$ cat src/rtl/fifo_pkg.sv
// Shared helpers and types for the single-clock parametrised FIFO.
// Optional feature macro: SYNC_FIFO_FWFT_EN (first-word-fall-through read port).
package fifo_pkg;

    // Default configuration, matching the reference build of sync_fifo_param.
    localparam int DEF_DATA_W   = 8;
    localparam int DEF_DEPTH    = 16;
    localparam int DEF_AF_LEVEL = 12;
    localparam int DEF_AE_LEVEL = 2;

    // Number of RAM address bits needed for a given depth.
    function automatic int fifoAddrW(input int depth);
        return $clog2(depth);
    endfunction

    // True when v is a non-zero power of two.
    function automatic bit isPow2(input int v);
        return (v > 0) && ((v & (v - 1)) == 0);
    endfunction

    // Almost-full / almost-empty thresholds must sit inside the occupancy range
    // and must not overlap, otherwise both flags could be set at once.
    function automatic bit levelsValid(input int depth, input int af, input int ae);
        return (af >= 1) && (af <= depth) && (ae >= 0) && (ae < depth) && (ae < af);
    endfunction

    localparam int DEF_ADDR_W = fifoAddrW(DEF_DEPTH);

    // Pointers carry one extra wrap bit above the RAM index; occupancy needs the
    // same width to represent the full value DEPTH.
    typedef logic [DEF_ADDR_W:0] ptr_t;
    typedef logic [DEF_ADDR_W:0] cnt_t;

endpackage

$ cat src/rtl/fifo_dpram.sv
// Simple dual-port storage for sync_fifo_param: one write port, one read port.
// Read port is asynchronous when SYNC_FIFO_FWFT_EN is defined, registered otherwise.
module fifo_dpram
    import fifo_pkg::*;
#(
    parameter  int DATA_W = DEF_DATA_W,
    parameter  int DEPTH  = DEF_DEPTH,
    localparam int ADDR_W = fifoAddrW(DEPTH)
) (
    input  logic              clk,
`ifndef SYNC_FIFO_FWFT_EN
    input  logic              rst,
    input  logic              re,
`endif
    input  logic              we,
    input  logic [ADDR_W-1:0] waddr,
    input  logic [DATA_W-1:0] wdata,
    input  logic [ADDR_W-1:0] raddr,
    output logic [DATA_W-1:0] rdata
);

    logic [DATA_W-1:0] mem [DEPTH];

    // Write port; storage is deliberately not reset so it maps onto plain RAM.
    always_ff @(posedge clk) begin
        if (we) begin
            mem[waddr] <= wdata;
        end
    end

`ifdef SYNC_FIFO_FWFT_EN
    // Fall-through read: the word at the read pointer is always visible.
    assign rdata = mem[raddr];
`else
    logic [DATA_W-1:0] rdata_q;

    // Registered read: a word is fetched only on an accepted pop and held otherwise.
    always_ff @(posedge clk) begin
        if (rst) begin
            rdata_q <= '0;
        end else if (re) begin
            rdata_q <= mem[raddr];
        end
    end

    assign rdata = rdata_q;
`endif

endmodule

$ cat src/rtl/sync_fifo_param.sv
// Single-clock parametrised FIFO with occupancy count, almost-full/almost-empty
// thresholds and sticky overflow/underflow flags.
// Optional feature macro: SYNC_FIFO_FWFT_EN selects first-word-fall-through output.
module sync_fifo_param
    import fifo_pkg::*;
#(
    parameter  int DATA_W   = DEF_DATA_W,
    parameter  int DEPTH    = DEF_DEPTH,
    parameter  int AF_LEVEL = DEF_AF_LEVEL,
    parameter  int AE_LEVEL = DEF_AE_LEVEL,
    localparam int ADDR_W   = fifoAddrW(DEPTH),
    localparam int CNT_W    = ADDR_W + 1
) (
    input  logic              clk,
    input  logic              rst,
    input  logic [DATA_W-1:0] data_in,
    input  logic              push,
    output logic              full,
    output logic [DATA_W-1:0] data_out,
    input  logic              pop,
    output logic              empty,
    output logic              almost_full,
    output logic              almost_empty,
    output logic [CNT_W-1:0]  count,
    input  logic              clr_err,
    output logic              overflow,
    output logic              underflow
);

    // Reject configurations the pointer arithmetic or flag logic cannot handle.
    if (!isPow2(DEPTH) || DEPTH < 4) begin : gDepthCheck
        $error("sync_fifo_param: DEPTH must be a power of two and at least 4");
    end
    if (!levelsValid(DEPTH, AF_LEVEL, AE_LEVEL)) begin : gLevelCheck
        $error("sync_fifo_param: AF_LEVEL/AE_LEVEL out of range or overlapping");
    end

    localparam logic [CNT_W-1:0] FULL_CNT = CNT_W'(DEPTH);
    localparam logic [CNT_W-1:0] AF_CNT   = CNT_W'(AF_LEVEL);
    localparam logic [CNT_W-1:0] AE_CNT   = CNT_W'(AE_LEVEL);

    logic [ADDR_W:0]   wrPtr_q, wrPtr_d;
    logic [ADDR_W:0]   rdPtr_q, rdPtr_d;
    logic [CNT_W-1:0]  count_q, count_d;
    logic              full_q, full_d;
    logic              empty_q, empty_d;
    logic              almostFull_q, almostFull_d;
    logic              almostEmpty_q, almostEmpty_d;
    logic              overflow_q, overflow_d;
    logic              underflow_q, underflow_d;

    logic              pushAcc;
    logic              popAcc;
    logic [DATA_W-1:0] rdData;

    // Handshake decisions use only registered flags so they never depend on this cycle's outcome.
    assign pushAcc = push && !full_q;
    assign popAcc  = pop && !empty_q;

    // Next-state: pointers, occupancy, derived flags and sticky error flags.
    always_comb begin
        wrPtr_d       = wrPtr_q;
        rdPtr_d       = rdPtr_q;
        count_d       = count_q;
        overflow_d    = overflow_q;
        underflow_d   = underflow_q;

        if (pushAcc) begin
            wrPtr_d = wrPtr_q + 1'b1;
        end
        if (popAcc) begin
            rdPtr_d = rdPtr_q + 1'b1;
        end

        case ({pushAcc, popAcc})
            2'b10:   count_d = count_q + 1'b1;
            2'b01:   count_d = count_q - 1'b1;
            default: count_d = count_q;
        endcase

        full_d        = (count_d == FULL_CNT);
        empty_d       = (count_d == '0);
        almostFull_d  = (count_d >= AF_CNT);
        almostEmpty_d = (count_d <= AE_CNT);

        if (clr_err) begin
            overflow_d  = 1'b0;
            underflow_d = 1'b0;
        end
        if (push && full_q) begin
            overflow_d = 1'b1;
        end
        if (pop && empty_q) begin
            underflow_d = 1'b1;
        end
    end

    // State register; reset discards all queued data but leaves RAM contents alone.
    always_ff @(posedge clk) begin
        if (rst) begin
            wrPtr_q       <= '0;
            rdPtr_q       <= '0;
            count_q       <= '0;
            full_q        <= 1'b0;
            empty_q       <= 1'b1;
            almostFull_q  <= 1'b0;
            almostEmpty_q <= 1'b1;
            overflow_q    <= 1'b0;
            underflow_q   <= 1'b0;
        end else begin
            wrPtr_q       <= wrPtr_d;
            rdPtr_q       <= rdPtr_d;
            count_q       <= count_d;
            full_q        <= full_d;
            empty_q       <= empty_d;
            almostFull_q  <= almostFull_d;
            almostEmpty_q <= almostEmpty_d;
            overflow_q    <= overflow_d;
            underflow_q   <= underflow_d;
        end
    end

    fifo_dpram #(
        .DATA_W (DATA_W),
        .DEPTH  (DEPTH)
    ) uRam (
        .clk   (clk),
`ifndef SYNC_FIFO_FWFT_EN
        .rst   (rst),
        .re    (popAcc),
`endif
        .we    (pushAcc),
        .waddr (wrPtr_q[ADDR_W-1:0]),
        .wdata (data_in),
        .raddr (rdPtr_q[ADDR_W-1:0]),
        .rdata (rdData)
    );

`ifdef SYNC_FIFO_FWFT_EN
    // While empty the RAM word is stale; show a stable zero instead.
    assign data_out = empty_q ? '0 : rdData;
`else
    assign data_out = rdData;
`endif

    assign count        = count_q;
    assign full         = full_q;
    assign empty        = empty_q;
    assign almost_full  = almostFull_q;
    assign almost_empty = almostEmpty_q;
    assign overflow     = overflow_q;
    assign underflow    = underflow_q;

endmodule

$ cat config.mk
export PLATFORM = asap7
export DESIGN_NAME = sync_fifo_param
export DESIGN_NICKNAME = d
export VERILOG_FILES = /design/src/rtl/fifo_pkg.sv /design/src/rtl/fifo_dpram.sv /design/src/rtl/sync_fifo_param.sv
export SDC_FILE = /design/constraint.sdc
export NUM_CORES = 1
export LEC_CHECK = 0
export ABC_AREA = 1
export BUFFER_PORTS_ARGS = -buffer_cell BUFx2_ASAP7_75t_R
export CAP_MARGIN = 40
export CORE_AREA = 1.5 1.5 17.2 21.2
export CORNER = TC
export CTS_CLUSTER_DIAMETER = 10
export DETAILED_ROUTE_END_ITERATION = 7
export DIE_AREA = 0 0 18.7 22.7
export GPL_TIMING_DRIVEN = 0
export HOLD_SLACK_MARGIN = 15.0
export PLACE_DENSITY = 0.58
export SLEW_MARGIN = 40
export SYNTH_ARGS = -nofsm -noshare
export SYNTH_HDL_FRONTEND = slang
export SYNTH_SLANG_ARGS = --single-unit
$ cat constraint.sdc
# times in ps, capacitances in fF
create_clock -name clk -period 640 [get_ports clk]
set_input_delay 128 -clock clk [delete_from_list [all_inputs] [get_ports clk]]
set_output_delay 128 -clock clk [all_outputs]
set_load 10 [all_outputs]
After elaboration in Yosys (flattened, before gate mapping)
Memory sizes are Yosys's and may differ from the RTL's. A register that Yosys moved wholly into a read port is not among the register bits.
Cells that the tools add are included.
- add/subtract/negate cells: 4
- $lt $le $gt $ge: 2
- eq/ne operators: 3
- mux-type cells: 6
- reductions and logical operators: 9
- operators with widths (cell ; number):
    adder 5 x 1 -> 5 bit (second input constant) ; 3
    one-hot mux 5 bit (2 select lines) ; 1
    == test 5 bit (second input constant) ; 1
    greater-or-equal comparator 5 x 4 -> 1 bit (second input constant) ; 1
    less-or-equal comparator 5 x 2 -> 1 bit (second input constant) ; 1
    logical NOT 5 bit ; 1
    2-to-1 mux 1 bit ; 5
    subtractor 5 x 1 -> 5 bit (second input constant) ; 1
    logical AND 1 bit ; 4
    nonzero test 2 bit ; 2
    == test 2 x 1 -> 1 bit (second input constant) ; 1
    == test 2 bit (second input constant) ; 1
    logical NOT 1 bit ; 2
- register bits: 21
- RAM bits: 128
- input bits: 13
- output and inout port bits: 19
- logic and storage cells: 34
- memories kept: 1
- memory list (name ; depth ; width ; rd ports ; clocked after Yosys merged registers in ; wr ports ; RTL line ; source):
    uRam.mem ; 16 ; 8 ; 1 ; 1 ; 1 ; fifo_dpram.sv:22 ; logic [DATA_W-1:0] mem [DEPTH];

Longest topological paths before layout
Gate-level depths: netlist (run 1).
- depth after elaboration: 5
- gate-level depth with buffers: 11
- gate-level depth less buffers: 11

Modules after synthesis
From an unflattened synthesis (run 1), not the netlist that was laid out.
- cell total of the unflattened synthesis: 920
- area total of the unflattened synthesis: 119.133 sq um
- by module, submodules not included (module ; instances ; cells each ; area each (sq um) ; seq. area each (sq um)):
    fifo_dpram ; 1 ; 777 ; 102.512 ; 39.658
    sync_fifo_param ; 1 ; 143 ; 16.621 ; 5.540

Worst setup path before layout (run 1)
No wires, ideal clock.
- kind: input to register
- start: in pop
- end: reg almostFull_q, in the netlist almost_full
- library setup time: 20.6 ps
- data arrival time: 338.5 ps
- required time: 619.4 ps
- slack: 280.9 ps
- stages: 10
- path buffers: 0
- cell sequence: AND2x4 NAND2x2 INVx1 FAx1 INVx1 NAND3x1 AO21x1 AND2x2 NAND2x2 NAND2x2
- cells in the longest elaborated chain, start to end: 4
- elaborated cells between the ends (all ways): 5
- classes of those cells: 1 x order compare; 2 x eq/ne; 1 x mux; 1 x reduce/logical
- ends and longest elaborated chain (element ; RTL line ; source):
    from (decl) ; sync_fifo_param.sv:20 ; input logic pop,
    logical AND 1 bit (*) ; sync_fifo_param.sv:58 ; assign popAcc = pop && !empty_q;
    == test 2 x 1 -> 1 bit or == test 2 bit (tied branches) ; sync_fifo_param.sv:75 ; case ({pushAcc, popAcc})
    one-hot mux 5 bit (2 select lines) (*) ; sync_fifo_param.sv:75 ;
    greater-or-equal comparator 5 x 4 -> 1 bit (*) ; sync_fifo_param.sv:83 ; almostFull_d = (count_d >= AF_CNT);
    to (signal assigned) ; sync_fifo_param.sv:116 ; almostFull_q <= almostFull_d;
    to (decl) ; sync_fifo_param.sv:47 ; logic almostFull_q, almostFull_d;
Every way passes the cells marked *; elsewhere a longest branch is shown, timed or not.
A chain may end at the register's enable or synchronous reset.

Worst setup path in the final report (run 1)
- start: reg count_q[1], in the netlist count[1]
- end: out count[1]
- RTL lines (element ; RTL line ; source):
    from (decl) ; sync_fifo_param.sv:44 ; logic [CNT_W-1:0] count_q, count_d;
    from (signal assigned) ; sync_fifo_param.sv:113 ; count_q <= count_d;
    to (decl) ; sync_fifo_param.sv:24 ; output logic [CNT_W-1:0] count,
No word-level cell between the ends.

==> out/metrics.yaml, run 1 <==
core_um2: 304
synth_top_flop_cell: "DFFHQNx1"
cpPeakStageDelay_ps: 57
clkSlewWorstSetupHoldPaths_ps: 18
grt-ovfl-total: 0
synth_top_area_frac: 0.430
hpwl_um: 1700
grt_first_pass_wirelength_um: 3540
die_h_um: 22.7
status: "completed"
drive_gt1_frac: 0.238
startpoint_type: "flip-flop"
cts_max_level: 4
clock_path_buffers: 2
final.setup.tns_ps: 0
rows: 72
diodes: 0
setup_viol: 0
whs_path_depth: 2
peakVddDrop_mv: 2.28
fill_cells: 1479
cts_buffers: 17
ctsResizeCount: 0
rrSetupSlack_ps: 320
postRouteAntennaNets: 0
clkPwrFrac: 0.331
grt_pass1_vias: 6169
reg2reg_depth: 11
routabilityCongestion: 0.554
arrival_ps: 217
cts_setup_buffers: 0
internal_power_mw: 0.627
start_util: 0.346
root_buffer: "BUFx4"
max-cap-violations: 0
powerDensity_nw_per_um2: 7630
reg2reg_to: "full"
yosys.area.top_type: "DFFHQNx1"
ys_warn_count: 1
clk_latency_ps: 88
io_buffers: 31
synthTopCellsByCount: "202 x AO21x1, 155 x DFFHQNx1, 145 x NOR2x1"
hold_viol_final: 0
layout.nets: 863
synth.ff_latch_count: 155
yosysMostFrequentCell: "AO21x1"
dpl-instance-area_um2: 112
fmax_ghz: 2.90
min_period_over_period: 0.538
critPathLaunch: "count[1]"
rsz0062_at_grt: "no"
p_leak_nw: 115
seq_power_share: 0.429
drt_pre_antenna_iters: 4
drt_iter0_markers: 181
hold_start: "rst"
crit_chain: "INVx1, BUFx2"
holdBufCountCts: 0
synth.net_count: 813
worstSetupEndpointType: "output pin"
drv_slew: 0
grtUsageTotal: 0.0684
detail_route.vias_per_cell: 6.80
drc: 0
min_period_ps: 345
synthArstFlopShare: 0
tightest_slew_ps: 86.3
dr_total_vias: 6837
power_frac_comb: 0.239
design_area_um2: 118
ys_types: 30
synthTopCellsByArea: "DFFHQNx1 43%, AO21x1 17%, NOR2x1 12%, AOI21x1 4.8%, OA21x2 4.0%"
hold_path_class: "primary input to flip-flop"
wire_per_inst_um: 2.33
path_buf_inv: 2
syn_area_um2: 105
finalWirelength_um: 2350
cp_top_family: "buffers and inverters"
switching_power_mw: 0.271
grt_max_degree: 17
seq_area_frac_synth: 0.430
swShare: 0.301
synthCells: 799
synth.avg_cell_area_um2: 0.132
die_w_um: 18.7
required_ps: 512
cp_max_fo: 3
die_area_um2: 424
clock_skew_ps: 7.61
ios: 32
min_to: "count[3]"
rr_startpoint: "empty"
crit_type: "flip-flop to output pin"
slew_headroom: 0.730
critPathSlowestCell: "DFFHQNx1"
cts_sinks: 155
cts_tree: "built"
syn2layout_area_growth_pct: 11.8
## cell usage in the layout, fill, tap and decap left out, types with 4 or more instances in the layout
cell type,n
AO21x1,202
OA21x2,41
AND2x2,10
AND3x1,23
OAI21x1,18
OR3x1,22
BUFx4f,10
NAND2x2,5
BUFx3,14
INVx1,32
AOI21x1,43
DFFHQNx1,155
BUFx2,62
NAND2x1,11
BUFx10,17
BUFx6f,16
NOR2x1,145
INVx5,4
## routing by layer
| layer | vias up | wire length [um] | global-route usage |
|---|---|---|---|
| M7 | - | 0 | 0 |
| M6 | 0 | 0 | 0 |
| M5 | 0 | 30 | 0.0152 |
| M4 | 24 | 133 | 0.0152 |
| M3 | 254 | 1180 | 0.140 |
| M2 | 3790 | 1000 | 0.162 |
| M1 | 2769 | - | - |
## area by class of cell
| cell class | count | area, um^2 | area share |
|---|---|---|---|
| Tap cell | 144 | 4.20 | 0.0357 |
| Timing Repair Buffer | 31 | 2.26 | 0.0192 |
| Sequential cell | 155 | 45.2 | 0.384 |
| Clock inverter | 8 | 0.787 | 0.00669 |
| Multi-Input combinational cell | 541 | 51.7 | 0.440 |
| Inverter | 35 | 1.60 | 0.0136 |
| Clock buffer | 24 | 5.19 | 0.0441 |
| Buffer | 68 | 6.68 | 0.0568 |
## cell families (layout without fill, tap and decap cells)
kind of cell,after synthesis,count (layout),share of synthesized area
DFF,155,155,0.430
buffers and inverters,103,166,0.0787
xor gates and xnor gates,5,5,0.00790
and+or+nand+nor,224,224,0.194
adders and majority gates,1,1,0.00194
AOI/OAI and AO/OA,311,311,0.288
## per-stage QoR
stage	power, mW	utilization	instances	setup slack [ps]	hold WS (ps)
after floorplan	0.577	-	799	281	62.3
after global placement	0.611	0.367	974	237	64.6
after detailed placement	0.611	0.367	974	237	64.8
after CTS	0.902	0.386	1006	292	61.2
after global routing	0.922	0.386	1006	284	58.8
final	0.898	0.386	1006	295	64.6
## power by group through the flow
stage	Clock (mW)	Sequential (mW)	Combinational, mW
after detailed placement	0	0.396	0.216
after global routing	0.308	0.388	0.226
after CTS	0.300	0.386	0.216
final	0.298	0.386	0.215
after floorplan	0	0.393	0.184
after global placement	0	0.396	0.215
## sequential cells by signal, indices dropped and copies added (netlist names)
| register | count |
|---|---|
| almost_full | 1 |
| almost_empty | 1 |
| count | 5 |
| rdPtr_q | 4 |
| wrPtr_q | 4 |
| empty | 1 |
| full | 1 |
| uRam.mem | 128 |
| overflow | 1 |
| uRam.rdata | 8 |
| underflow | 1 |
## worst max path at each step
stage                             end  slack, ps  cells after the start
after floorplan           almost_full        281                     10
after global placement    almost_full        237                     11
after CTS                    count[1]        292                      2
after global routing         count[1]        284                      2
final                        count[1]        295                      2
after detailed placement  almost_full        237                     11
(Power assumes the default switching activity.)
==> run 2, diff against run 1 <==
--- a/config.mk
+++ b/config.mk
@@ -15,7 +15,7 @@
 export DIE_AREA = 0 0 18.7 22.7
 export GPL_TIMING_DRIVEN = 0
 export HOLD_SLACK_MARGIN = 15.0
-export PLACE_DENSITY = 0.58
+export PLACE_DENSITY = 0.6
 export SLEW_MARGIN = 40
 export SYNTH_ARGS = -nofsm -noshare
 export SYNTH_HDL_FRONTEND = slang
==> constraint.sdc (replaced) <==
# times in ps, capacitances in fF
create_clock -name clk -period 300 [get_ports clk]
set_input_delay 60 -clock clk [delete_from_list [all_inputs] [get_ports clk]]
set_output_delay 60 -clock clk [all_outputs]
set_load 10 [all_outputs]
==> out/metrics.yaml, run 2 (same netlist as run 1, synthesis figures left out) <==
status: "completed"
power_mw: 2.04
finalWirelength_um: 2340
drv_slew: 0
die_area_um2: 424
die_h_um: 22.7
syn2layout_area_growth_pct: 14.8
fin_util: 0.397
cp_max_fo: 10
critPathLaunch: "full"
wire_per_inst_um: 2.27
critPathCapture: "uRam.mem[12][6]"
core_um2: 304
wl_m4_um: 132
reg2reg_depth: 8
design_area_um2: 121
cts_buffers: 17
cts_max_level: 4
routabilityCongestion: 0.546
crit_type: "flip-flop to flip-flop"
clkPwrFrac: 0.366
diodes: 0
clk_latency_ps: 88
reg2reg_to: "uRam.mem[12][6]"
critPathSlowestCell: "DFFHQNx1"
clock_skew_ps: 7.05
dr_total_vias: 6998
die_w_um: 18.7
p_leak_nw: 120
drc: 0
internal_power_mw: 1.48
grtUsageTotal: 0.0669
min_period_over_period: 0.968
final.setup.tns_ps: 0
grt-ovfl-total: 0
cts_sinks: 155
cts_tree: "built"
hold_viol_final: 0
drive_gt1_frac: 0.261
postRouteAntennaNets: 0
grt_max_degree: 17
fill_cells: 1487
layout.area.seq_um2: 45.2
crit_chain: "BUFx3, AND2x4, AND3x1, AND3x1, BUFx3, BUFx4f, NOR2x1, AO21x1"
multiInputGateArea_um2: 51.8
layout.nets: 886
ios: 32
clock_path_buffers: 2
dpl-instance-area_um2: 112
hold_start: "clr_err"
rows: 72
root_buffer: "BUFx4"
rrSetupSlack_ps: 10
peakVddDrop_mv: 6.26
rr_startpoint: "full"
startpoint_type: "flip-flop"
final_common_cell: "AO21x1"
m3_length_um: 1160
power_frac_comb: 0.231
wl_m2_um: 1020
whs_path_depth: 4
drt_pre_antenna_iters: 2
detail_route.vias_per_cell: 6.80
required_ps: 377
clkSlewWorstSetupHoldPaths_ps: 16
largest-register: "uRam.mem"
min_period_ps: 290
hold_path_class: "primary input to flip-flop"
largest_reg_flops: 128
cpPeakStageDelay_ps: 63
worstSetupEndpointType: "flip-flop"
grt_pass1_vias: 6223
setup_viol: 0
powerDensity_nw_per_um2: 16900
drt_iter0_markers: 180
max-cap-violations: 0
tightest_slew_ps: 85.3
layout_common_cells: "201 x AO21x1, 155 x DFFHQNx1, 145 x NOR2x1"
slew_headroom: 0.733
arrival_ps: 367
start_util: 0.346
swShare: 0.277
rsz0062_at_grt: "no"
hpwl_um: 1680
grt_first_pass_wirelength_um: 3490
switching_power_mw: 0.566
io_buffers: 31
seq_power_share: 0.403
fmax_ghz: 3.44
-- run 2: cell count changes in the layout (fill, tap and decap cells not counted), sizes merged --
cell and change:
BUF +29, INV -6
-- run 2: layout make-up --
type	instances	area share
Buffer	68	0.0553
Clock inverter	2	0.00121
Timing Repair Buffer	54	0.0338
Multi-Input combinational cell	541	0.429
Inverter	35	0.0135
Clock buffer	30	0.0587
Tap cell	144	0.0348
Sequential cell	155	0.374
-- run 2: repair_timing --
item                                    CTS  global route
endpoints found under the setup margin    5             5
setup buffers                             3             7
hold endpoints to repair                 53             1
hold buffers                             11             2
pin swaps                                 2             6
resized for setup                         0             0
-- run 2: per-layer routing --
| layer | share of wire | global-route usage | up-vias |
|---|---|---|---|
| M7 | 0 | 0 | - |
| M6 | 0 | 0 | 0 |
| M5 | 0.012 | 0.0132 | 0 |
| M4 | 0.056 | 0.0147 | 22 |
| M3 | 0.50 | 0.135 | 252 |
| M2 | 0.43 | 0.162 | 3910 |
| M1 | - | - | 2814 |
-- run 2: critical path, delay by kind of cell (launching register included) --
| family | cells | cell delay [ps] |
|---|---|---|
| flops | 1 | 63 |
| buf+inv | 3 | 83 |
| simple gates | 4 | 106 |
| compound gates | 1 | 23 |
-- run 2: worst min-delay path by stage --
| stage | end | slack (ps) |
|---|---|---|
| floorplan | count[3] | 59 |
| global placement | rdPtr_q[3] | 65 |
| detailed placement | rdPtr_q[3] | 65 |
| CTS | underflow | 15 |
| global route | overflow | 16 |
| finish | overflow | 19 |
-- run 2: metrics by stage --
stage,hold WS (ps),setup WS [ps],std cells
4_1_cts,15.1,0.0754,1020
5_1_grt,16.4,2.44,1029
3_3_place_gp,64.5,-30.3,974
6_report,19.3,9.69,1029
2_1_floorplan,58.8,0.582,799
3_5_place_dp,65.2,-32.1,974
-- run 2: power by group through the flow --
stage,registers [mW],clock network (mW),logic (mW)
3_5_place_dp,0.844,0,0.461
2_1_floorplan,0.838,0,0.393
6_report,0.823,0.747,0.472
5_1_grt,0.827,0.770,0.495
4_1_cts,0.823,0.751,0.469
3_3_place_gp,0.844,0,0.459
